Note: the PDK is modified. The flow below ran on IHP SG13G2 with a modified .lib file, in which the cells' delays, pin capacitances and power were randomly rescaled. The results are therefore not those of the original IHP SG13G2. The other PDK files (.lef, .gds, wire RC) are unchanged.

**config.mk**
```make
export PLATFORM = ihp-sg13g2
export DESIGN_NAME = cpu6
export DESIGN_NICKNAME = d
export VERILOG_FILES = /design/src/rtl/cpu6.sv
export SDC_FILE = /design/constraint.sdc
export NUM_CORES = 1
export LEC_CHECK = 0
export ABC_AREA = 0
export BUFFER_PORTS_ARGS = -buffer_cell sg13g2_buf_2
export CAP_MARGIN = 10
export CORE_MARGIN = 18
export CORE_UTILIZATION = 50
export CTS_CLUSTER_DIAMETER = 120
export CTS_CLUSTER_SIZE = 6
export DETAILED_ROUTE_END_ITERATION = 10
export GPL_ROUTABILITY_DRIVEN = 0
export LIB_FILES = /design/modified/sg13g2_stdcell_typ_1p20V_25C.lib
export PLACE_DENSITY = 0.67
export SYNTH_ARGS = -nofsm -noshare
export SYNTH_HDL_FRONTEND = slang
export SYNTH_SLANG_ARGS = --single-unit
export TNS_END_PERCENT = 1
```
**constraint.sdc**
```tcl
create_clock -name clock -period 3.9 [get_ports clock]
set_input_delay 0.585 -clock clock [delete_from_list [all_inputs] [get_ports clock]]
set_output_delay 0.585 -clock clock [all_outputs]
set_load 0.02 [all_outputs]
```
**src/rtl/cpu6.sv**
```systemverilog
// cpu6: multi-cycle 8-bit CPU running a reduced Centurion CPU6 subset on a byte-wide memory/IO bus.
// Latency: 1 to 5 cycles per instruction (fetch, 0-2 operand reads, 0-2 exec/data cycles).
// Backpressure: none; memory answers combinationally and accepts one write in any cycle.
module cpu6 (
  input  logic        clock,
  input  logic        reset,
  input  logic [7:0]  data_in,
  output logic        write_en,
  output logic [15:0] address,
  output logic [7:0]  data_out
);

  typedef enum logic [2:0] {
    S_FETCH, S_OP1, S_OP2, S_EXEC, S_MEM1, S_MEM2, S_HALT
  } state_t;

  typedef enum logic [3:0] {
    ALU_ADD, ALU_SUB, ALU_AND, ALU_OR, ALU_XOR, ALU_MOV,
    ALU_CLR, ALU_INV, ALU_SRA, ALU_SLA
  } alu_op_t;

  localparam logic [15:0] RESET_PC = 16'hFD00;

  state_t      state_q, state_d;
  logic [15:0] pc_q, pc_d;
  logic [15:0] ea_q, ea_d;
  logic [7:0]  ir_q, ir_d;
  logic [7:0]  op1_q, op1_d;
  logic [7:0]  regs_q [16];
  logic [7:0]  regs_d [16];
  logic        z_q, z_d, n_q, n_d, l_q, l_d, v_q, v_d, ie_q, ie_d, f_q, f_d;

  logic        bus_we;
  logic [15:0] bus_addr;
  logic [7:0]  bus_dat;

  alu_op_t     alu_op;
  logic        alu_wide;
  logic [3:0]  alu_dst;
  logic [15:0] alu_a, alu_b, alu_res;
  logic [16:0] alu_raw;
  logic        alu_c, alu_z, alu_n, alu_v, alu_l, alu_sets_l;
  logic        a_msb, b_msb, r_msb;
  logic        br_taken;

  // Pick EXEC-cycle operands, destination and width from the opcode and operand byte.
  always_comb begin
    alu_op   = ALU_MOV;
    alu_wide = 1'b0;
    alu_dst  = 4'd1;
    alu_a    = 16'h0000;
    alu_b    = 16'h0000;
    case (ir_q[7:4])
      4'h2, 4'h3: begin
        case (ir_q[2:0])
          3'd0:    alu_op = ALU_ADD;
          3'd1:    alu_op = ALU_SUB;
          3'd2:    alu_op = ALU_CLR;
          3'd3:    alu_op = ALU_INV;
          3'd4:    alu_op = ALU_SRA;
          default: alu_op = ALU_SLA;
        endcase
        if (ir_q[4:3] == 2'b00) begin
          // INR/DCR/CLR/IVR: register in the high nibble, step n+1 in the low nibble
          alu_dst = op1_q[7:4];
          alu_a   = {8'h00, regs_q[op1_q[7:4]]};
          alu_b   = {12'h000, op1_q[3:0]} + 16'd1;
        end else if (ir_q[4] == 1'b0) begin
          alu_dst = 4'd1;
          alu_a   = {8'h00, regs_q[1]};
          alu_b   = 16'd1;
        end else begin
          alu_wide = 1'b1;
          alu_dst  = 4'd0;
          alu_a    = {regs_q[0], regs_q[1]};
          alu_b    = 16'd1;
        end
      end
      4'h4, 4'h5: begin
        case (ir_q[2:0])
          3'd0:    alu_op = ALU_ADD;
          3'd1:    alu_op = ALU_SUB;
          3'd2:    alu_op = ALU_AND;
          3'd3:    alu_op = ALU_OR;
          3'd4:    alu_op = ALU_XOR;
          default: alu_op = ALU_MOV;
        endcase
        if (ir_q[4]) begin
          alu_wide = 1'b1;
          alu_dst  = 4'd2;
          alu_a    = {regs_q[2], regs_q[3]};
          alu_b    = {regs_q[0], regs_q[1]};
        end else if (ir_q[3]) begin
          alu_dst = 4'd3;
          alu_a   = {8'h00, regs_q[3]};
          alu_b   = {8'h00, regs_q[1]};
        end else begin
          alu_dst = op1_q[3:0];
          alu_a   = {8'h00, regs_q[op1_q[3:0]]};
          alu_b   = {8'h00, regs_q[op1_q[7:4]]};
        end
      end
      default: ;
    endcase
  end

  // ALU datapath; byte results come from the low 8 bits, so carry sits at bit 8 or bit 16.
  always_comb begin
    alu_raw = 17'h00000;
    case (alu_op)
      ALU_ADD: alu_raw = {1'b0, alu_a} + {1'b0, alu_b};
      ALU_SUB: alu_raw = {1'b0, alu_a} - {1'b0, alu_b};
      ALU_AND: alu_raw = {1'b0, alu_a & alu_b};
      ALU_OR:  alu_raw = {1'b0, alu_a | alu_b};
      ALU_XOR: alu_raw = {1'b0, alu_a ^ alu_b};
      ALU_MOV: alu_raw = {1'b0, alu_b};
      ALU_CLR: alu_raw = 17'h00000;
      ALU_INV: alu_raw = {1'b0, ~alu_a};
      ALU_SRA: alu_raw = {2'b00, alu_a[15:1]};
      ALU_SLA: alu_raw = {alu_a, 1'b0};
      default: alu_raw = 17'h00000;
    endcase
    alu_res = alu_wide ? alu_raw[15:0] : {8'h00, alu_raw[7:0]};
    alu_c   = alu_wide ? alu_raw[16] : alu_raw[8];
    a_msb   = alu_wide ? alu_a[15] : alu_a[7];
    b_msb   = alu_wide ? alu_b[15] : alu_b[7];
    r_msb   = alu_wide ? alu_res[15] : alu_res[7];
    alu_z   = (alu_res == 16'h0000);
    alu_n   = r_msb;
    alu_v      = 1'b0;
    alu_l      = l_q;
    alu_sets_l = 1'b0;
    case (alu_op)
      ALU_ADD: begin
        alu_v = (a_msb == b_msb) && (r_msb != a_msb);
        alu_l = alu_c;
        alu_sets_l = 1'b1;
      end
      ALU_SUB: begin
        // L reads as "no borrow" after a subtract
        alu_v = (a_msb != b_msb) && (r_msb != a_msb);
        alu_l = ~alu_c;
        alu_sets_l = 1'b1;
      end
      ALU_SRA: begin
        alu_l = alu_a[0];
        alu_sets_l = 1'b1;
      end
      ALU_SLA: begin
        alu_l = alu_c;
        alu_sets_l = 1'b1;
      end
      default: ;
    endcase
  end

  // Branch condition from the low opcode bits: L, ~L, Z, ~Z, N, ~N.
  always_comb begin
    case (ir_q[2:0])
      3'd0:    br_taken = l_q;
      3'd1:    br_taken = ~l_q;
      3'd4:    br_taken = z_q;
      3'd5:    br_taken = ~z_q;
      3'd6:    br_taken = n_q;
      3'd7:    br_taken = ~n_q;
      default: br_taken = 1'b0;
    endcase
  end

  // Instruction sequencer: next state, architectural updates and bus request.
  always_comb begin
    state_d = state_q;
    pc_d    = pc_q;
    ea_d    = ea_q;
    ir_d    = ir_q;
    op1_d   = op1_q;
    regs_d  = regs_q;
    z_d = z_q; n_d = n_q; l_d = l_q; v_d = v_q; ie_d = ie_q; f_d = f_q;
    bus_we   = 1'b0;
    bus_addr = pc_q;
    bus_dat  = 8'h00;
    case (state_q)
      S_FETCH: begin
        ir_d = data_in;
        pc_d = pc_q + 16'd1;
        case (data_in)
          8'h00: state_d = S_HALT;
          8'h02: f_d = 1'b1;
          8'h03: f_d = 1'b0;
          8'h04: ie_d = 1'b1;
          8'h05: ie_d = 1'b0;
          8'h06: l_d = 1'b1;
          8'h07: l_d = 1'b0;
          8'h08: l_d = ~l_q;
          8'h10, 8'h11, 8'h14, 8'h15, 8'h16, 8'h17,
          8'h20, 8'h21, 8'h22, 8'h23,
          8'h40, 8'h41, 8'h42, 8'h43, 8'h44, 8'h45,
          8'h71, 8'h80, 8'h81, 8'h90, 8'h91, 8'hA1, 8'hB1,
          8'hC0, 8'hC1, 8'hD0, 8'hD1, 8'hE1, 8'hF1: state_d = S_OP1;
          8'h28, 8'h29, 8'h2A, 8'h2B, 8'h2C, 8'h2D,
          8'h38, 8'h39, 8'h3A, 8'h3B, 8'h3C, 8'h3D,
          8'h48, 8'h49, 8'h4A, 8'h4B, 8'h4C, 8'h4D,
          8'h58, 8'h59, 8'h5A, 8'h5B, 8'h5C, 8'h5D: state_d = S_EXEC;
          default: ;  // undefined opcodes behave as NOP
        endcase
      end
      S_OP1: begin
        op1_d   = data_in;
        pc_d    = pc_q + 16'd1;
        state_d = S_OP2;
        case (ir_q)
          8'h10, 8'h11, 8'h14, 8'h15, 8'h16, 8'h17: begin
            state_d = S_FETCH;
            if (br_taken) pc_d = pc_q + 16'd1 + {{8{data_in[7]}}, data_in};
          end
          8'h20, 8'h21, 8'h22, 8'h23,
          8'h40, 8'h41, 8'h42, 8'h43, 8'h44, 8'h45: state_d = S_EXEC;
          8'h80, 8'hC0: begin
            if (ir_q[6]) regs_d[3] = data_in;
            else         regs_d[1] = data_in;
            z_d = (data_in == 8'h00);
            n_d = data_in[7];
            v_d = 1'b0;
            state_d = S_FETCH;
          end
          default: ;
        endcase
      end
      S_OP2: begin
        pc_d    = pc_q + 16'd1;
        ea_d    = {op1_q, data_in};
        state_d = S_MEM1;
        case (ir_q)
          8'h71: begin
            pc_d    = {op1_q, data_in};
            state_d = S_FETCH;
          end
          8'h90, 8'hD0: begin
            if (ir_q[6]) begin regs_d[2] = op1_q; regs_d[3] = data_in; end
            else         begin regs_d[0] = op1_q; regs_d[1] = data_in; end
            z_d = ({op1_q, data_in} == 16'h0000);
            n_d = op1_q[7];
            v_d = 1'b0;
            state_d = S_FETCH;
          end
          default: ;
        endcase
      end
      S_MEM1: begin
        bus_addr = ea_q;
        state_d  = S_FETCH;
        case (ir_q)
          8'h81, 8'hC1: begin
            if (ir_q[6]) regs_d[3] = data_in;
            else         regs_d[1] = data_in;
            z_d = (data_in == 8'h00);
            n_d = data_in[7];
            v_d = 1'b0;
          end
          8'h91, 8'hD1: begin
            op1_d   = data_in;  // high byte held until the low byte arrives
            state_d = S_MEM2;
          end
          8'hA1: begin bus_we = 1'b1; bus_dat = regs_q[1]; end
          8'hE1: begin bus_we = 1'b1; bus_dat = regs_q[3]; end
          8'hB1: begin bus_we = 1'b1; bus_dat = regs_q[0]; state_d = S_MEM2; end
          8'hF1: begin bus_we = 1'b1; bus_dat = regs_q[2]; state_d = S_MEM2; end
          default: ;
        endcase
      end
      S_MEM2: begin
        bus_addr = ea_q + 16'd1;
        state_d  = S_FETCH;
        case (ir_q)
          8'h91, 8'hD1: begin
            if (ir_q[6]) begin regs_d[2] = op1_q; regs_d[3] = data_in; end
            else         begin regs_d[0] = op1_q; regs_d[1] = data_in; end
            z_d = ({op1_q, data_in} == 16'h0000);
            n_d = op1_q[7];
            v_d = 1'b0;
          end
          8'hB1: begin bus_we = 1'b1; bus_dat = regs_q[1]; end
          8'hF1: begin bus_we = 1'b1; bus_dat = regs_q[3]; end
          default: ;
        endcase
      end
      S_EXEC: begin
        if (alu_wide) begin
          regs_d[alu_dst]         = alu_res[15:8];
          regs_d[alu_dst | 4'd1]  = alu_res[7:0];
        end else begin
          regs_d[alu_dst] = alu_res[7:0];
        end
        z_d = alu_z;
        n_d = alu_n;
        v_d = alu_v;
        if (alu_sets_l) l_d = alu_l;
        state_d = S_FETCH;
      end
      S_HALT: state_d = S_HALT;
      default: state_d = S_FETCH;
    endcase
  end

  // Reset overrides the bus in the same cycle so an in-flight store never lands.
  assign write_en = reset ? 1'b0 : bus_we;
  assign address  = reset ? RESET_PC : bus_addr;
  assign data_out = reset ? 8'h00 : bus_dat;

  // Architectural state register with synchronous reset.
  always_ff @(posedge clock) begin
    if (reset) begin
      state_q <= S_FETCH;
      pc_q    <= RESET_PC;
      ea_q    <= 16'h0000;
      ir_q    <= 8'h00;
      op1_q   <= 8'h00;
      for (int i = 0; i < 16; i++) regs_q[i] <= 8'h00;
      z_q <= 1'b0; n_q <= 1'b0; l_q <= 1'b0; v_q <= 1'b0; ie_q <= 1'b0; f_q <= 1'b0;
    end else begin
      state_q <= state_d;
      pc_q    <= pc_d;
      ea_q    <= ea_d;
      ir_q    <= ir_d;
      op1_q   <= op1_d;
      regs_q  <= regs_d;
      z_q <= z_d; n_q <= n_d; l_q <= l_d; v_q <= v_d; ie_q <= ie_d; f_q <= f_d;
    end
  end

endmodule

```
**ihp-sg13g2_excerpts/config.mk**
```make
# From ihp-sg13g2/config.mk (excerpt)
# A value set with ?= is a default, which the design's own settings replace.
export DONT_USE_CELLS += \
sg13g2_lgcp_1 \
sg13g2_sighold \
sg13g2_slgcp_1 \
sg13g2_dfrbp_2
export IO_PLACER_V ?= Metal2
export IO_PLACER_H ?= Metal3
export MIN_ROUTING_LAYER    ?= Metal2
export MAX_ROUTING_LAYER    ?= Metal5
```
**ihp-sg13g2_excerpts/tech.lef**
```lef
# From ihp-sg13g2/lef/sg13g2_tech.lef (excerpt)
LAYER Metal2
  TYPE ROUTING ;
  DIRECTION VERTICAL ;
  PITCH 0.48 ;
  WIDTH 0.20 ;
END Metal2
LAYER Metal3
  TYPE ROUTING ;
  DIRECTION HORIZONTAL ;
  PITCH 0.42 ;
  WIDTH 0.20 ;
END Metal3
LAYER Metal4
  TYPE ROUTING ;
  DIRECTION VERTICAL ;
  PITCH 0.48 ;
  WIDTH 0.20 ;
END Metal4
LAYER Metal5
  TYPE ROUTING ;
  DIRECTION HORIZONTAL ;
  PITCH 0.42 ;
  WIDTH 0.20 ;
END Metal5
# From ihp-sg13g2/lef/sg13g2_stdcell.lef (excerpt)
SITE CoreSite
  CLASS CORE ;
  SIZE 0.48 BY 3.78 ;
END CoreSite
```
**ihp-sg13g2_excerpts/setRC.tcl**
```tcl
# From ihp-sg13g2/setRC.tcl (excerpt)
# kohm/um and pF/um, for estimates until the routed wires are extracted.
set_layer_rc -layer Metal2 -resistance 2.53519E-03 -capacitance 1.69121E-04
set_layer_rc -layer Metal3 -resistance 1.54329E-03 -capacitance 1.82832E-04
set_layer_rc -layer Metal4 -resistance 6.31424E-04 -capacitance 1.66454E-04
set_layer_rc -layer Metal5 -resistance 6.84051E-04 -capacitance 8.57431E-05
set_wire_rc -signal -resistance 2.07259E-03 -capacitance 1.73072E-04
set_wire_rc -clock -resistance 2.48603E-03 -capacitance 1.44812E-04
```
**ihp-sg13g2_excerpts/modified/cells.lib**
```liberty
/* modified .lib (not the original values) */
/* An excerpt, not the whole library; the values are the modified ones that the flow read. Cells:
   for some kinds of gate, the type with the most instances after synthesis (run 1). It also covers
   part of the worst setup path after layout (run 1). Some of that path's arcs have their delay
   table, with only the index points near the path's slews and loads. Of an arc's conditions, only
   those that set its delay on the path are kept. Further tables are examples, with their first few
   index points only. Other cells, attributes and tables are omitted. */
/* /design/modified/sg13g2_stdcell_typ_1p20V_25C.lib (modified) */
library (sg13g2_stdcell_typ_1p20V_25C) {
  delay_model : table_lookup;
  capacitive_load_unit (1,pf);
  leakage_power_unit : "1pW";
  time_unit : "1ns";
  voltage_unit : "1V";
  nom_voltage : 1.2;
  power_lut_template (POWER_7x7ds1) {
    variable_1 : input_transition_time;
    variable_2 : total_output_net_capacitance;
  }
  lu_table_template (TIMING_DELAY_7x7ds1) {
    variable_1 : input_net_transition;
    variable_2 : total_output_net_capacitance;
  }
  power_lut_template (passive_POWER_7x1ds1) {
    variable_1 : input_transition_time;
  }
  cell (sg13g2_a21o_1) {
    area : 12.7008;
    pin (X) {
      direction : "output";
      function : "((A1*A2)+B1)";
      timing () {
        related_pin : "B1";
        timing_sense : positive_unate;
        timing_type : combinational;
        when : "(A1 * !A2)";
        cell_fall (TIMING_DELAY_7x7ds1) {
          index_1 ("0.0186, 0.0966, 0.174");
          index_2 ("0.001, 0.0234, 0.039, 0.0648");
          values ( \
            "0.0955486, 0.164038, 0.202143, 0.263763", \
            "0.129903, 0.198787, 0.237229, 0.298942", \
            "0.154927, 0.225422, 0.264068, 0.325966" \
          );
        }
      }
    }
    pin (A1) {
      direction : "input";
      capacitance : 0.00271758;
    }
    pin (A2) {
      direction : "input";
      capacitance : 0.00280734;
    }
    pin (B1) {
      direction : "input";
      capacitance : 0.00263163;
    }
  }
  cell (sg13g2_a21oi_1) {
    area : 9.072;
    cell_leakage_power : 92.7264;
    pin (Y) {
      direction : "output";
      function : "!((A1*A2)+B1)";
    }
    pin (A1) {
      direction : "input";
      capacitance : 0.00301392;
    }
    pin (A2) {
      direction : "input";
      capacitance : 0.00304949;
    }
    pin (B1) {
      direction : "input";
      capacitance : 0.00287829;
    }
  }
  cell (sg13g2_and2_1) {
    area : 9.072;
    cell_leakage_power : 145.867;
    pin (X) {
      direction : "output";
      function : "(A*B)";
    }
    pin (A) {
      direction : "input";
      capacitance : 0.00256799;
    }
    pin (B) {
      direction : "input";
      capacitance : 0.00256148;
    }
  }
  cell (sg13g2_and4_2) {
    area : 16.3296;
    pin (X) {
      direction : "output";
      function : "(A*B*C*D)";
      timing () {
        related_pin : "C";
        timing_sense : positive_unate;
        timing_type : combinational;
        cell_rise (TIMING_DELAY_7x7ds1) {
          index_1 ("0.0966, 0.174");
          index_2 ("0.001, 0.0468");
          values ( \
            "0.222068, 0.33642", \
            "0.249011, 0.364685" \
          );
        }
      }
    }
    pin (A) {
      direction : "input";
      capacitance : 0.00239741;
    }
    pin (B) {
      direction : "input";
      capacitance : 0.00251751;
    }
    pin (C) {
      direction : "input";
      capacitance : 0.00251529;
    }
    pin (D) {
      direction : "input";
      capacitance : 0.00252207;
    }
  }
  cell (sg13g2_buf_1) {
    area : 7.2576;
    cell_leakage_power : 132.38;
    pin (X) {
      direction : "output";
      function : "A";
      internal_power () {
        related_pin : "A";
        rise_power (POWER_7x7ds1) {
          index_1 ("0.0186, 0.0966, 0.174");
          index_2 ("0.001, 0.0234");
          values ( \
            "0.00714302, 0.00765552", \
            "0.00680381, 0.00722389", \
            "0.0068513, 0.00715946" \
          );
        }
      }
    }
    pin (A) {
      direction : "input";
      capacitance : 0.00226339;
    }
  }
  cell (sg13g2_buf_4) {
    area : 14.5152;
    pin (X) {
      direction : "output";
      function : "A";
      timing () {
        related_pin : "A";
        timing_sense : positive_unate;
        timing_type : combinational;
        cell_rise (TIMING_DELAY_7x7ds1) {
          index_1 ("0.0966, 0.174");
          index_2 ("0.001, 0.0936");
          values ( \
            "0.0968033, 0.162844", \
            "0.122179, 0.190347" \
          );
        }
      }
    }
    pin (A) {
      direction : "input";
      capacitance : 0.00370215;
    }
  }
  cell (sg13g2_dfrbpq_1) {
    area : 48.9888;
    cell_leakage_power : 653.46;
    pin (Q) {
      direction : "output";
      function : "IQ";
      timing () {
        related_pin : "CLK";
        timing_sense : non_unate;
        timing_type : rising_edge;
        cell_rise (TIMING_DELAY_7x7ds1) {
          index_1 ("0.0186, 0.0966, 0.174");
          index_2 ("0.001, 0.0234, 0.039, 0.0648");
          values ( \
            "0.15006, 0.212694, 0.254277, 0.323272", \
            "0.186128, 0.249314, 0.291009, 0.35966", \
            "0.21077, 0.27384, 0.315524, 0.384165" \
          );
        }
      }
    }
    pin (CLK) {
      direction : "input";
      capacitance : 0.00224344;
      internal_power () {
        rise_power (passive_POWER_7x1ds1) {
          index_1 ("0.0186, 0.0966");
          values ( \
            "0.0131457, 0.012686" \
          );
        }
      }
    }
    pin (D) {
      direction : "input";
      capacitance : 0.00114989;
    }
    pin (RESET_B) {
      direction : "input";
      capacitance : 0.00412019;
    }
    ff (IQ,IQN) {
      clear : "RESET_B'";
      clocked_on : "CLK";
      next_state : "D";
    }
  }
  cell (sg13g2_inv_1) {
    area : 5.4432;
    cell_leakage_power : 88.8345;
    pin (Y) {
      direction : "output";
      function : "!(A)";
      timing () {
        related_pin : "A";
        timing_sense : negative_unate;
        timing_type : combinational;
        cell_rise (TIMING_DELAY_7x7ds1) {
          index_1 ("0.0186, 0.0966");
          index_2 ("0.001, 0.0234, 0.039");
          values ( \
            "0.0146009, 0.0602768, 0.0909773", \
            "0.0282817, 0.0904391, 0.122363" \
          );
        }
      }
    }
    pin (A) {
      direction : "input";
      capacitance : 0.0028101;
    }
  }
  cell (sg13g2_mux2_1) {
    area : 18.144;
    cell_leakage_power : 266.046;
    pin (X) {
      direction : "output";
      function : "(!S*A0)+(S*A1)";
      timing () {
        related_pin : "S";
        timing_sense : negative_unate;
        timing_type : combinational;
        when : "(A0 * !A1)";
        cell_fall (TIMING_DELAY_7x7ds1) {
          index_1 ("0.0966, 0.174");
          index_2 ("0.001, 0.0234, 0.039");
          values ( \
            "0.20983, 0.290356, 0.33458", \
            "0.235785, 0.316167, 0.360572" \
          );
        }
      }
    }
    pin (A0) {
      direction : "input";
      capacitance : 0.00300299;
    }
    pin (A1) {
      direction : "input";
      capacitance : 0.00311538;
    }
    pin (S) {
      direction : "input";
      capacitance : 0.00545433;
    }
  }
  cell (sg13g2_nand2_1) {
    area : 7.2576;
    cell_leakage_power : 72.3086;
    pin (Y) {
      direction : "output";
      function : "!(A*B)";
    }
    pin (A) {
      direction : "input";
      capacitance : 0.0032611;
    }
    pin (B) {
      direction : "input";
      capacitance : 0.00336528;
    }
  }
  cell (sg13g2_nand4_1) {
    area : 10.8864;
    pin (Y) {
      direction : "output";
      function : "!(A*B*C*D)";
      timing () {
        related_pin : "D";
        timing_sense : negative_unate;
        timing_type : combinational;
        cell_fall (TIMING_DELAY_7x7ds1) {
          index_1 ("0.0966, 0.174");
          index_2 ("0.001, 0.0234, 0.039");
          values ( \
            "0.0924749, 0.246487, 0.350961", \
            "0.107525, 0.266421, 0.371351" \
          );
        }
      }
    }
    pin (A) {
      direction : "input";
      capacitance : 0.00324426;
    }
    pin (B) {
      direction : "input";
      capacitance : 0.00340168;
    }
    pin (C) {
      direction : "input";
      capacitance : 0.00342285;
    }
    pin (D) {
      direction : "input";
      capacitance : 0.00338925;
    }
  }
  cell (sg13g2_nor2_1) {
    area : 7.2576;
    cell_leakage_power : 98.679;
    pin (Y) {
      direction : "output";
      function : "!(A+B)";
      timing () {
        related_pin : "A";
        timing_sense : negative_unate;
        timing_type : combinational;
        cell_fall (TIMING_DELAY_7x7ds1) {
          index_1 ("0.0186, 0.0966, 0.174");
          index_2 ("0.001, 0.0234, 0.039");
          values ( \
            "0.0218779, 0.0666938, 0.0967936", \
            "0.0447499, 0.107225, 0.139569", \
            "0.0578662, 0.138021, 0.175784" \
          );
        }
      }
      internal_power () {
        related_pin : "B";
        rise_power (POWER_7x7ds1) {
          index_1 ("0.0186, 0.0966, 0.174");
          index_2 ("0.001, 0.0234");
          values ( \
            "0.00272673, 0.00323673", \
            "0.0026249, 0.00292754", \
            "0.002813, 0.00290054" \
          );
        }
      }
    }
    pin (A) {
      direction : "input";
      capacitance : 0.00270621;
    }
    pin (B) {
      direction : "input";
      capacitance : 0.00259796;
    }
  }
  cell (sg13g2_o21ai_1) {
    area : 9.072;
    cell_leakage_power : 107.644;
    pin (Y) {
      direction : "output";
      function : "!((A1+A2)*B1)";
      timing () {
        related_pin : "A1";
        timing_sense : negative_unate;
        timing_type : combinational;
        cell_fall (TIMING_DELAY_7x7ds1) {
          index_1 ("0.0966, 0.174, 0.3294");
          index_2 ("0.001, 0.0234, 0.039");
          values ( \
            "0.0673552, 0.162431, 0.222396", \
            "0.0826951, 0.189794, 0.252129", \
            "0.102552, 0.234185, 0.303555" \
          );
        }
      }
    }
    pin (A1) {
      direction : "input";
      capacitance : 0.00350641;
    }
    pin (A2) {
      direction : "input";
      capacitance : 0.00347422;
    }
    pin (B1) {
      direction : "input";
      capacitance : 0.00333802;
    }
  }
  cell (sg13g2_or2_1) {
    area : 9.072;
    cell_leakage_power : 85.0223;
    pin (X) {
      direction : "output";
      function : "(A+B)";
    }
    pin (A) {
      direction : "input";
      capacitance : 0.00237;
    }
    pin (B) {
      direction : "input";
      capacitance : 0.00220524;
    }
  }
  cell (sg13g2_or4_1) {
    area : 14.5152;
    pin (X) {
      direction : "output";
      function : "(A+B+C+D)";
      timing () {
        related_pin : "B";
        timing_sense : positive_unate;
        timing_type : combinational;
        cell_fall (TIMING_DELAY_7x7ds1) {
          index_1 ("0.0186, 0.0966");
          index_2 ("0.001, 0.0234");
          values ( \
            "0.192205, 0.284353", \
            "0.220322, 0.312637" \
          );
        }
      }
    }
    pin (A) {
      direction : "input";
      capacitance : 0.00248434;
    }
    pin (B) {
      direction : "input";
      capacitance : 0.00239726;
    }
    pin (C) {
      direction : "input";
      capacitance : 0.00236581;
    }
    pin (D) {
      direction : "input";
      capacitance : 0.002287;
    }
  }
  cell (sg13g2_tiehi) {
    area : 7.2576;
    cell_leakage_power : 55.1628;
    pin (L_HI) {
      direction : "output";
      function : "1";
    }
  }
  cell (sg13g2_xnor2_1) {
    area : 14.5152;
    cell_leakage_power : 177.238;
    pin (Y) {
      direction : "output";
      function : "!(A^B)";
      timing () {
        related_pin : "A";
        timing_sense : positive_unate;
        timing_type : combinational;
        when : "B";
        cell_fall (TIMING_DELAY_7x7ds1) {
          index_1 ("0.0186, 0.0966, 0.174");
          index_2 ("0.001, 0.0234");
          values ( \
            "0.0548186, 0.129322", \
            "0.0821852, 0.156844", \
            "0.100234, 0.175261" \
          );
        }
      }
    }
    pin (A) {
      direction : "input";
      capacitance : 0.0053407;
    }
    pin (B) {
      direction : "input";
      capacitance : 0.00483389;
    }
  }
}
```
The following results are with the modified .lib, not the original.
; ---- Yosys cells after proc, flatten, opt, wreduce, memory -nomap -nowiden
; Cells that the tools add are included.
[word_totals]
in_bits = 10
reg_bits = 182
[classes]
n_bitwise = 12
n_mux = 89
eq_ne = 119
reduce_logical = 35
magnitude_cmp = 6
addsub = 6
[ops]
columns = op, n
row1 = bitwise mux 128 bit, 3
row2 = == test 8 x 7 -> 1 bit (second input constant), 26
row3 = == test 8 bit (second input constant), 24
row4 = 2-to-1 mux 16 bit, 11
row5 = == test 8 x 6 -> 1 bit (second input constant), 20
row6 = case mux 17 bit (9 select lines), 1
row7 = 2-to-1 mux 128 bit, 1
row8 = 2-to-1 mux 8 bit, 16
row9 = == test 8 x 5 -> 1 bit (second input constant), 12
row10 = case mux 16 bit (2 select lines), 3
row11 = case mux 8 bit (5 select lines), 2
row12 = binary-select mux 8 bit (select 4 bit), 2
row13 = demux 8 bit (select 4 bit), 2
row14 = 2-to-1 mux 32 bit, 2
row15 = case mux 16 bit (3 select lines), 1
row16 = case mux 8 bit (2 select lines), 3
row17 = case mux 8 bit (3 select lines), 2
row18 = adder 16 x 1 -> 16 bit (second input constant), 2
row19 = logical NOT 16 bit, 2
row20 = case mux 8 bit (4 select lines), 1
row21 = case mux 3 bit (5 select lines), 2
row22 = OR reduction 29 bit, 1
row23 = OR reduction 24 bit, 1
row24 = == test 3 bit (second input constant), 7
row25 = other kinds (53), 120

; ---- Logic depth before layout (Yosys ltp)
; Gate-level depths: netlist (run 1).
[depth]
depth_word = 14
ltp_mapped = 26
depth_no_buf = 17

; ---- Least setup slack after synthesis (run 1)
; No wires, ideal clock.
[synth_path]
kind = register to register
start = register op1_q[6]
end = register n_q
period_less_slack_ns = 3.036
n_path_buf = 5
slack_ns = 0.864
setup_ns = 0.122
t_required_ns = 3.778
arrival_time_ns = 2.913
stages_incl_launch_ff = 23
path_cell_list = dfrbpq_1 buf_8 buf_16 mux2_1 mux4_1 and2_2 or4_1 buf_4 a22oi_1 buf_4 o21ai_1 or4_1 a221oi_1 o21ai_1 a21o_1 buf_4 a221oi_1 nor3_1 o21ai_1 a21oi_2 xnor2_1 a221oi_1 o21ai_1
[synth_between]
elab_chain_len = 12
word_cells_on_any_way = 19
classes_between = 2 x add/sub / 12 x mux / 5 x bitwise
[synth_lines]
columns = item, line
row1 = "start, declared", 28  ; logic [7:0] op1_q, op1_d;
row2 = "start signal, assigned", 325  ; op1_q <= op1_d;
row3 = NOT 4 -> 5 bit (implied by the code) (*), "66, 100"
row4 = binary-select mux 8 bit (select 4 bit) (*), "66, 100"
row5 = 2-to-1 mux 8 bit (implied by the code) (*) (2 in series), "66, 100"
row6 = 2-to-1 mux 8 bit, 93  ; end else if (ir_q[3]) begin
row7 = 2-to-1 mux 16 bit, 88  ; if (ir_q[4]) begin
row8 = case mux 16 bit (2 select lines), 53  ; case (ir_q[7:4])
row9 = "subtractor 16 x 16 -> 17 bit, or another cell as far along", 112  ; ALU_SUB: alu_raw = {1'b0, alu_a} - {1'b0, alu_b};
row10 = case mux 17 bit (9 select lines) (*), 110  ; case (alu_op)
row11 = 2-to-1 mux 16 bit (*), 123  ; alu_res = alu_wide ? alu_raw[15:0] : {8'h00, alu_raw[7:0]};
row12 = 2-to-1 mux 1 bit (*), 127  ; r_msb = alu_wide ? alu_res[15] : alu_res[7];
row13 = case mux 1 bit (5 select lines) (*), 182  ; case (state_q)
row14 = "end signal, assigned", 319  ; z_q <= 1'b0; n_q <= 1'b0; l_q <= 1'b0; v_q <= 1'b0; ie_q <= 1'b0; f_q <= 1'b0;
row15 = "end signal, assigned", 327  ; z_q <= z_d; n_q <= n_d; l_q <= l_d; v_q <= v_d; ie_q <= ie_d; f_q <= f_d;
row16 = "end, declared", 31  ; logic z_q, z_d, n_q, n_d, l_q, l_d, v_q, v_d, ie_q, ie_d, f_q, f_d;
; Mark *: on every way between the ends. The rest lies on a longest branch, timed or not. The select of a mux whose other input is x is not followed.
; A chain may end at the register's enable or synchronous reset.

; ---- Worst setup path after layout (run 1)
[layout_path]
start = register op1_q[6]
end = register regs_q[111] (netlist name)
[layout_between]
elab_chain_len = 14
word_cells_on_any_way = 36
classes_between = 2 x add/sub / 4 x order compare / 21 x mux / 7 x bitwise / 2 x reduce/logical
[layout_lines]
columns = item, line
row1 = NOT 4 -> 5 bit (implied by the code), "66, 100"
row2 = binary-select mux 8 bit (select 4 bit), "66, 100"
row3 = 2-to-1 mux 8 bit (implied by the code) (2 in series), "66, 100"
row4 = 2-to-1 mux 8 bit, 93
row5 = 2-to-1 mux 16 bit, 88
row6 = case mux 16 bit (2 select lines), 53
row7 = subtractor 16 x 16 -> 17 bit / adder 16 x 16 -> 17 bit (equally long branches), "112, 111"
row8 = case mux 17 bit (9 select lines), 110
row9 = 2-to-1 mux 16 bit, 123
row10 = bitwise mux 128 bit, 289  ; regs_d[alu_dst] = alu_res[15:8];
row11 = bitwise mux 128 bit, 290  ; regs_d[alu_dst | 4'd1] = alu_res[7:0];
row12 = 2-to-1 mux 128 bit (*), 288  ; if (alu_wide) begin
row13 = case mux 8 bit (3 select lines) (*), 182
row14 = "end signal, assigned", 326  ; regs_q <= regs_d;
row15 = "end, declared", 29  ; logic [7:0] regs_q [16];
; Marked as above.

; ---- Cells and area after synthesis (run 1), for the excerpt's cell types
[synth_cell_usage]
columns = cell_type, n, area_um2
row1 = nor2_1, 342, 2482.1
row2 = buf_1, 279, 2024.9
row3 = nand2_1, 190, 1378.9
row4 = o21ai_1, 185, 1678.3
row5 = dfrbpq_1, 182, 8916.0
row6 = a21oi_1, 171, 1551.3
row7 = mux2_1, 74, 1342.7
row8 = xnor2_1, 59, 856.4
row9 = and2_1, 56, 508.0
row10 = a21o_1, 39, 495.3
row11 = inv_1, 33, 179.6
row12 = or2_1, 25, 226.8
row13 = buf_4, 18, 261.3
row14 = nand4_1, 18, 196.0
row15 = or4_1, 9, 130.6
row16 = tiehi, 1, 7.3
row17 = types not in the excerpt (21), 565, 7521.1
row18 = total, 2246, 29756.6

; ---- Worst setup path after layout (run 1), arc by arc
; Extracted parasitics: loads include the wires, and delays are computed at the effective capacitance, not at the whole load.
[layout_launch]
kind = register to register
launch_clock_arrival_ns = 0.3183
[layout_path_arcs]
columns = cell_type, pins, edge_in_out, input_wire_delay_ns, input_transition_ns, fanout, load_cap_pF, cell_delay_ns, out_arrival_ns
row1 = dfrbpq_1, CLK->Q, rise->rise, 0.0000, 0.0218, 5, 0.0323, 0.2375, 0.5558
row2 = buf_4, A->X, rise->rise, 0.0003, 0.1309, 8, 0.0627, 0.1517, 0.7078
row3 = buf_1, A->X, rise->rise, 0.0013, 0.0683, 4, 0.0134, 0.0924, 0.8015
row4 = buf_1, A->X, rise->rise, 0.0001, 0.0547, 7, 0.0463, 0.1674, 0.9690
row5 = mux2_1, S->X, rise->fall, 0.0006, 0.1663, 1, 0.0077, 0.2572, 1.2268
row6 = a22oi_1, A2->Y, fall->rise, 0.0001, 0.0581, 1, 0.0063, 0.1147, 1.3416
row7 = nand4_1, D->Y, rise->fall, 0.0001, 0.0994, 2, 0.0141, 0.1830, 1.5246
row8 = nand4_1, C->Y, fall->rise, 0.0002, 0.1654, 4, 0.0206, 0.1374, 1.6622
row9 = and4_2, C->X, rise->rise, 0.0004, 0.1076, 6, 0.0318, 0.3023, 1.9649
row10 = nor2_1, A->Y, rise->fall, 0.0007, 0.1181, 1, 0.0045, 0.0588, 2.0245
row11 = or4_1, B->X, fall->fall, 0.0000, 0.0371, 2, 0.0091, 0.2321, 2.2566
row12 = a221oi_1, A1->Y, fall->rise, 0.0000, 0.0632, 2, 0.0092, 0.2090, 2.4657
row13 = o21ai_1, A1->Y, rise->fall, 0.0001, 0.1889, 2, 0.0075, 0.1164, 2.5822
row14 = a21o_1, B1->X, fall->fall, 0.0001, 0.0725, 6, 0.0294, 0.2025, 2.7847
row15 = a221oi_1, B1->Y, fall->rise, 0.0006, 0.1086, 2, 0.0085, 0.2055, 2.9908
row16 = buf_1, A->X, rise->rise, 0.0001, 0.1883, 2, 0.0096, 0.1138, 3.1047
row17 = o21ai_1, A2->Y, rise->fall, 0.0001, 0.0449, 1, 0.0057, 0.0623, 3.1671
row18 = o21ai_1, B1->Y, fall->rise, 0.0001, 0.0540, 2, 0.0146, 0.0822, 3.2494
row19 = a21oi_2, A2->Y, rise->fall, 0.0002, 0.1606, 3, 0.0181, 0.1352, 3.3848
row20 = xnor2_1, A->Y, fall->fall, 0.0002, 0.0875, 1, 0.0035, 0.0873, 3.4723
row21 = a221oi_1, A1->Y, fall->rise, 0.0000, 0.0370, 3, 0.0144, 0.2476, 3.7200
row22 = o21ai_1, A1->Y, rise->fall, 0.0002, 0.2582, 1, 0.0059, 0.1199, 3.8400
[layout_path_end]
arrival_time_ns = 3.8401
t_required_ns = 4.0836
slack_ns = 0.2434

The following results are with the modified .lib, not the original.
==> metrics, run 1 <==
RSZ-0062 raised after global routing=no; post-route setup TNS=0 ps; Well Taps=0; syn_area_per_cell=about 13 µm²; Peak Freq=273 MHz; Slowest-stage cell, CP=and4_2; CTS clock-pin slew for the worst setup and hold paths=20 ps; Lkg Pwr=between 1500 and 2000 nW; MaxCap Viol Count=0; row cnt=64; delay-heaviest family, CP=compound AO/OA/AOI/OAI gates; startpoint types=flop; critical path buffer and inverter count=4; CP dominant cell by count=o21ai_1; worst hold path class=reg -> reg; worst path arrival time=3840 ps; share of the synthesized area in the top cell type=30.0%; Antenna Nets Post-Route=0; H-tree level count=5; drt first pass iters=5; Cell Area, Synth=29800 µm²; Vias=17100; initial core utilization=50.5%; status=finished with violations; DRC marker count from the first detailed-route iteration=around 1300; post-DP HPWL=roughly 64000 µm; R2R setup slack=240 ps; Max FO, Critical Path=8; global-route usage over all layers=13.3%; final worst-path cycle share=between 90% and 100%; Top FF cell, synth=dfrbpq_1; synth unique cells=37; vias in the first global route=16000; Design Area, Final=32100 µm²; top post-synthesis cells by area=dfrbpq_1 30%, nor2_1 8.3%, buf_1 6.8%; TritonCTS clock tree=done; Die Ht=280 µm; Pins Over Slew Limit=0; # clock sinks=182; final net count=roughly 2400; Synth-to-Final Area Change=7.77%; dominant cell type by area after synthesis=dfrbpq_1; sequential share of the synthesized area=approximately 30%; Slew @ Worst Pin=around 560 ps; largest net degree at the start of global routing=17; Final Skew=12.0 ps; ANT cells=0; proportion of layout cells with a drive suffix above 1=4.38%; relative max-transition margin=between 70% and 80%; WP data required=4080 ps; final-report setup violation count=0; crit end category=flop; IO Port Bufs=34; final hold violations=0; post-layout min period=3660 ps; Post-Route WL=80200 µm; total CTS buffers=49; Boundary Pins=35; Crit Path Class=reg -> reg; initial antenna violation count=0; GR Overflow Total=0; crit-path cells=buf_4 > buf_1 > buf_1 > mux2_1 > a22oi_1 > nand4_1 > nand4_1 > and4_2 > nor2_1 > or4_1 > a221oi_1 > o21ai_1 > a21o_1 > a221oi_1 > buf_1 > o21ai_1 > o21ai_1 > a21oi_2 > xnor2_1 > a221oi_1 > o21ai_1; Max VDD drop=4.95 mV; Residual DRC=0; worst skew pair latency=320 ps; PwrDens=196 nW/µm²; placed cell areas=30400 µm²; die width=between 200 and 300 µm; Via density=7.01; Synth Instances=2246; die area=~78000 µm²; routed wire length per instance=32.9 µm; Core Area=58900 µm²; failing checks=fanout limit; Clock Path Buffers=3; max incr delay on CP=approximately 300 ps; first-pass GRT wire length=119000 µm; Root Driver=buf_8; synth warn=1; number of synthesized register bits=182; max-fanout violation count=1
[where the power goes]
part	switching, W	internal, W
clock	0.000603	0.00155
sequential	0.0000449	0.00306
combinational	0.000644	0.000378
[cell type report]
type	count	area (µm²)
Clock buffer	59	1580
Inverter	34	187
Sequential cell	182	8920
Multi-Input combinational cell	1698	17800
Tie cell	182	1320
Fill cell	3434	26800
Timing Repair Buffer	287	2230
[what timing repair did]
item                                    CTS  global route
hold buffers                              0             0
gates resized for setup                   0             1
endpoints found under the setup margin    0            19
setup buffers                             0            11
[cell usage after synthesis, drive strengths merged (57+ instances only)]
| cell | count |
|---|---|
| a21oi | 173 |
| a22oi | 85 |
| and2 | 57 |
| buf | 331 |
| dfrbpq | 182 |
| mux2 | 74 |
| nand2 | 191 |
| nand3 | 73 |
| nor2 | 344 |
| nor3 | 129 |
| o21ai | 185 |
| xnor2 | 59 |
[path summary, 6_finish.rpt]
kind                                from          end  cells after the start
worst max register to register  op1_q[6]  regs_q[111]                     21
worst max-delay path            op1_q[6]  regs_q[111]                     21
worst min-delay path             ea_q[2]      ea_q[2]                      2
worst min register to register   ea_q[2]      ea_q[2]                      2
[layer usage]
metal / part of all wire (%) / vias to the layer above / global-route usage, % / wire length (µm)
Metal5: 0.57 / - / 0 / 457
Metal4: 8.3 / 51 / 0.882 / 6670
Metal3: 45 / 1007 / 21.8 / 36400
Metal2: 46 / 7952 / 31.4 / 36700
Metal1: - / 8097 / - / -
[cell usage in the layout, fill, tap and decap left out, types with 25 or more instances in the layout]
cell      synthesis  routed
a21oi_1         171     171
buf_8            10      36
xnor2_1          59      59
nand2_1         190     190
mux2_1           74      74
buf_1           279     247
nand3_1          73      73
xor2_1           25      25
a22oi_1          85      85
o21ai_1         185     185
nor2_1          342     342
and2_1           56      56
tiehi             1     182
or2_1            25      25
a221oi_1         31      31
nand2b_1         43      43
dfrbpq_1        182     182
inv_1            33      33
nor2b_1          33      33
mux4_1           53      53
buf_2            22      44
nor3_1          129     129
a21o_1           39      39
[logic make-up after synthesis]
kind of cell,synth area share (%)
muxes,11.3
AOI/OAI and AO/OA,17.2
DFF,30.0
xor gates and xnor gates,4.10
and+or+nand+nor,27.3
buffers and inverters,10.1
other,0.0244
[through the flow]
stage,hold WS [ps],worst slack (ps),total power [W],util [%],instances
6_report,286,243,0.00629,54.5,2442
5_1_grt,317,9.55,0.00646,54.5,2442
4_1_cts,291,125,0.00624,54.3,2431
3_5_place_dp,284,173,0.00410,51.6,2372
3_3_place_gp,276,331,0.00409,51.6,2372
2_1_floorplan,266,864,0.00389,-,2427
[worst min-delay path: cells and delay by family (launching register included)]
family / cells / cell delay, ps
AND/OR/NAND/NOR: 1 / 30
flip-flops: 1 / 170
AO/OA/AOI/OAI: 1 / 50
[registers in the layout, indices dropped and copies added (netlist names)]
signal,flops
regs_q,128
ea_q,16
pc_q,16
ir_q,8
op1_q,8
state_q,3
l_q,1
n_q,1
z_q,1
Power figures use the tool's default switching activity.
==> run 2: changes to the inputs <==
==> constraint.sdc (replaced) <==
create_clock -name clock -period 3.9 [get_ports clock]
set_input_delay 0.78 -clock clock [delete_from_list [all_inputs] [get_ports clock]]
set_output_delay 0.78 -clock clock [all_outputs]
set_load 0.02 [all_outputs]
The following results are with the modified .lib, not the original.
==> metrics, run 2 (synthesis results as in run 1) <==
status=finished with violations; failing checks=fanout limit; Max FO, Critical Path=6; WP data required=4100 ps; crit end category=flop; Well Taps=0; # clock sinks=182; Core Area=58900 µm²; row cnt=64; Vias=16900; final net count=2429; Via density=6.98; Boundary Pins=35; Pins Over Slew Limit=0; global-route usage over all layers=13.2%; Peak Freq=268 MHz; RSZ-0062 raised after global routing=no; post-layout min period=3730 ps; Die Ht=~280 µm; Root Driver=buf_8; Max VDD drop=2.62 mV; pre-CTS worst setup slack=113 ps; critical path buffer and inverter count=2; final-report setup violation count=0; initial antenna violation count=0; Post-Route WL=79100 µm; placed cell areas=30300 µm²; Final Skew=17.3 ps; vias in the first global route=16000; DRC marker count from the first detailed-route iteration=approximately 1500; Synth-to-Final Area Change=7.32%; worst hold path class=reg -> reg; max-fanout violation count=1; Slowest-stage cell, CP=and4_2; PwrDens=197 nW/µm²; Slew @ Worst Pin=495 ps; drt first pass iters=5; fin worst setup slack=173 ps; Antenna Nets Post-Route=0; CP dominant cell by count=a221oi_1; Crit Path Class=reg -> reg; worst skew pair latency=~330 ps; final worst-path cycle share=between 90% and 100%; delay-heaviest family, CP=compound AO/OA/AOI/OAI gates; CTS clock-pin slew for the worst setup and hold paths=around 20 ps; Most flops, register=regs_q; IO Port Bufs=34; R2R setup slack=170 ps; first-pass GRT wire length=between 100000 and 150000 µm; die area=about 80000 µm²; biggest registers after layout=regs_q x128, ea_q x16, pc_q x16; max reg flops=128; CTS Hold Buffers Added=0; die width=between 200 and 300 µm; GR Overflow Total=0; WHS=283 ps; MaxCap Viol Count=0; commonest non-fill, non-tap cells in the layout=342 x nor2_1, 227 x buf_1, 190 x nand2_1; Lkg Pwr=1780 nW; Clock Path Buffers=3; largest net degree at the start of global routing=17; post-route setup TNS=0 ps; final hold violations=0; routed wire length per instance=32.6 µm; startpoint types=flop; worst path arrival time=3930 ps; TritonCTS clock tree=done; Design Area, Final=31900 µm²; post-DP HPWL=63300 µm; max incr delay on CP=330 ps; total CTS buffers=49; Final Total Pwr=0.00628 W; proportion of layout cells with a drive suffix above 1=under 10%; initial core utilization=approximately half; commonest non-fill, non-tap cell in the layout=nor2_1; crit-path cells=buf_1 > buf_1 > mux2_1 > mux4_1 > a221oi_1 > and4_2 > nor2_1 > or4_1 > a221oi_1 > o21ai_1 > a21o_1 > a221oi_1 > nor3_1 > o21ai_1 > a21oi_2 > xnor2_1 > a221oi_1 > o21ai_1; H-tree level count=5; relative max-transition margin=between 80% and 90%; ANT cells=0; Residual DRC=0
[run 2: changes by cell type in the layout (fill, tap and decap cells not counted), sizes merged]
cell / change
buf: -15
[run 2: final cells by class]
type | count | area (µm²)
multi-input combinational | 1698 | 17800
tie | 182 | 1320
timing repair buffer | 272 | 2100
fill | 3400 | 26900
inverter | 34 | 187
sequential | 182 | 8920
clock buffer | 59 | 1580
[run 2: where the power goes]
group	internal (W)	switching (W)
clock network	0.00156	0.000603
logic	0.000371	0.000634
registers	0.00306	0.0000500
total	0.00499	0.00129
[run 2: layer usage]
metal / wire length, µm / up-vias / track usage (%)
Metal5: 346 / - / 0.0843
Metal4: 6470 / 23 / 0.954
Metal3: 35900 / 904 / 21.4
Metal2: 36400 / 7968 / 31.4
Metal1: - / 8040 / -
[run 2: worst paths after layout]
| path | startpoint | endpoint | depth (start not counted) |
|---|---|---|---|
| worst min register to register | ir_q[7] | ir_q[7] | 2 |
| worst max-delay path | op1_q[6] | regs_q[127] | 18 |
| worst max register to register | op1_q[6] | regs_q[127] | 18 |
| worst min-delay path | ir_q[7] | ir_q[7] | 2 |
[run 2: repair_timing]
item | CTS | global route
setup buffers | 0 | 7
endpoints found under the setup margin | 0 | 17
resized for setup | 0 | 2
[run 2: metrics by stage]
step,utilization [%],std cells
after floorplan,-,2427
after global placement,51.5,2361
after detailed placement,51.5,2361
after CTS,54.1,2420
after global routing,54.2,2427
final,54.2,2427
[run 2: worst reg2reg max path, stage by stage, from the launching register on]
cell	delay, ps
dfrbpq_1	240
buf_1	160
buf_1	180
mux2_1	240
mux4_1	260
a221oi_1	240
and4_2	330
nor2_1	60
or4_1	240
a221oi_1	230
o21ai_1	130
a21o_1	210
a221oi_1	300
nor3_1	80
o21ai_1	140
a21oi_2	130
xnor2_1	90
a221oi_1	240
o21ai_1	110
==> run 3: changes to the inputs <==
--- a/config.mk
+++ b/config.mk
@@ -16,6 +16,7 @@
 export GPL_ROUTABILITY_DRIVEN = 0
 export LIB_FILES = /design/modified/sg13g2_stdcell_typ_1p20V_25C.lib
 export PLACE_DENSITY = 0.67
+export REMOVE_ABC_BUFFERS = 1
 export SYNTH_ARGS = -nofsm -noshare
 export SYNTH_HDL_FRONTEND = slang
 export SYNTH_SLANG_ARGS = --single-unit
The following results are with the modified .lib, not the original.
==> metrics, run 3 (synthesis results as in run 1) <==
final net count=around 2400; pre-CTS worst setup slack=73.1 ps; H-tree level count=5; Antenna Nets Post-Route=0; # clock sinks=182; relative max-transition margin=81.4%; biggest registers after layout=regs_q x128, ea_q x16, pc_q x16; crit end category=flop; die area=78400 µm²; Clock Path Buffers=3; Vias=16700; Post-Route WL=76700 µm; commonest non-fill, non-tap cell in the layout=nor2_1; DRC marker count from the first detailed-route iteration=approximately 1400; post-DP HPWL=slightly above 60000 µm; Max VDD drop=6.91 mV; Core Area=around 59000 µm²; proportion of layout cells with a drive suffix above 1=4.62%; max reg flops=128; Max FO, Critical Path=8; area of the multi-input gates=17800 µm²; row cnt=64; Reg area=roughly 8900 µm²; die width=between 200 and 300 µm; Die Ht=280 µm; commonest non-fill, non-tap cells in the layout=342 x nor2_1, 223 x buf_1, 190 x nand2_1; initial core utilization=50.5%; Lkg Pwr=1780 nW; fin worst setup slack=200 ps; Residual DRC=0; CTS Hold Buffers Added=0; vias in the first global route=16100; status=finished with violations; final worst-path cycle share=between 90% and 100%; WP depth=24; TritonCTS clock tree=done; global-route usage over all layers=roughly an eighth; Crit Path Class=reg -> reg; post-route setup TNS=0 ps; initial antenna violation count=1; final-report setup violation count=0; Final Skew=8.91 ps; Peak Freq=270 MHz; startpoint types=flop; GR Overflow Total=0; failing checks=fanout limit; max-fanout violation count=1; crit-path cells=buf_2 > buf_1 > buf_2 > buf_1 > nor3_1 > nand2_1 > nand4_1 > a221oi_1 > buf_2 > and4_2 > nor2_1 > or4_1 > a221oi_1 > o21ai_1 > a21o_1 > a221oi_1 > buf_2 > nor3_1 > o21ai_1 > a21oi_2 > xnor2_1 > a221oi_1 > buf_2 > o21ai_1; first-pass GRT wire length=116000 µm; routed wire length per instance=~32 µm; Most flops, register=regs_q; FF-to-FF path depth=24; WP data required=4100 ps; worst skew pair latency=roughly 320 ps; PwrDens=196 nW/µm²; IO Port Bufs=34; Root Driver=buf_8; MaxCap Viol Count=0; CP dominant cell by count=buf_2; worst path arrival time=3900 ps; total CTS buffers=49; post-layout min period=3700 ps; delay-heaviest family, CP=compound AO/OA/AOI/OAI gates; max incr delay on CP=250 ps; ANT cells=0; Slowest-stage cell, CP=and4_2; largest net degree at the start of global routing=17; Well Taps=0; Synth-to-Final Area Change=7.15%; critical path buffer and inverter count=7; Slew @ Worst Pin=467 ps; Via density=6.91; Final Total Pwr=0.00625 W; worst hold path class=reg -> reg; drt first pass iters=5; Boundary Pins=35; Pins Over Slew Limit=0; final hold violations=0; # fillers=roughly 3400; CTS clock-pin slew for the worst setup and hold paths=~30 ps; hold depth=2
-- run 3: timing repair --
action                     CTS  global route
setup endpoints to repair    0            15
setup buffers                0             7
gates resized for setup      0             2
-- run 3: where the power goes --
group | internal, W | switching (W)
Combinational | 0.000365 | 0.000625
Sequential | 0.00306 | 0.0000469
Clock | 0.00156 | 0.000596
Total | 0.00498 | 0.00127
-- run 3: metrics by stage --
step / std cells / util, % / hold slack, ps / area (µm²)
2_1_floorplan: 2096 / - / 259 / 28300
4_1_cts: 2415 / 54.1 / 288 / 31800
3_3_place_gp: 2356 / 51.4 / 274 / 30200
3_5_place_dp: 2356 / 51.4 / 281 / 30200
5_1_grt: 2422 / 54.2 / 314 / 31900
6_report: 2422 / 54.2 / 284 / 31900
-- run 3: layer usage --
layer	global-route usage (%)	vias up	wire length, µm
Metal2	29.8	7783	35000
Metal5	0.0266	-	361
Metal4	0.981	40	6070
Metal1	-	8056	-
Metal3	21.4	851	35200
-- run 3: path summary, 6_finish.rpt --
check | from | end | slack, ps
worst min-delay path | ea_q[2] | ea_q[2] | 280
worst max register to register | op1_q[6] | regs_q[127] | 200
worst min register to register | ea_q[2] | ea_q[2] | 280
worst max-delay path | op1_q[6] | regs_q[127] | 200
-- run 3: layout make-up --
class	instances	share of cell area, %
inverters	34	0.586
tie cells	182	4.14
multi-input cells	1698	55.9
clock buffers	59	4.94
repair buffers	267	6.42
flip-flops and latches	182	28.0
-- run 3: worst register-to-register path, delay by kind of cell, from the launching register on --
kind,cells,stage delay (ps)
AOI/OAI and AO/OA,9,1450
buffers and inverters,7,920
and+or+nand+nor,7,870
DFF,1,240
xor gates and xnor gates,1,90
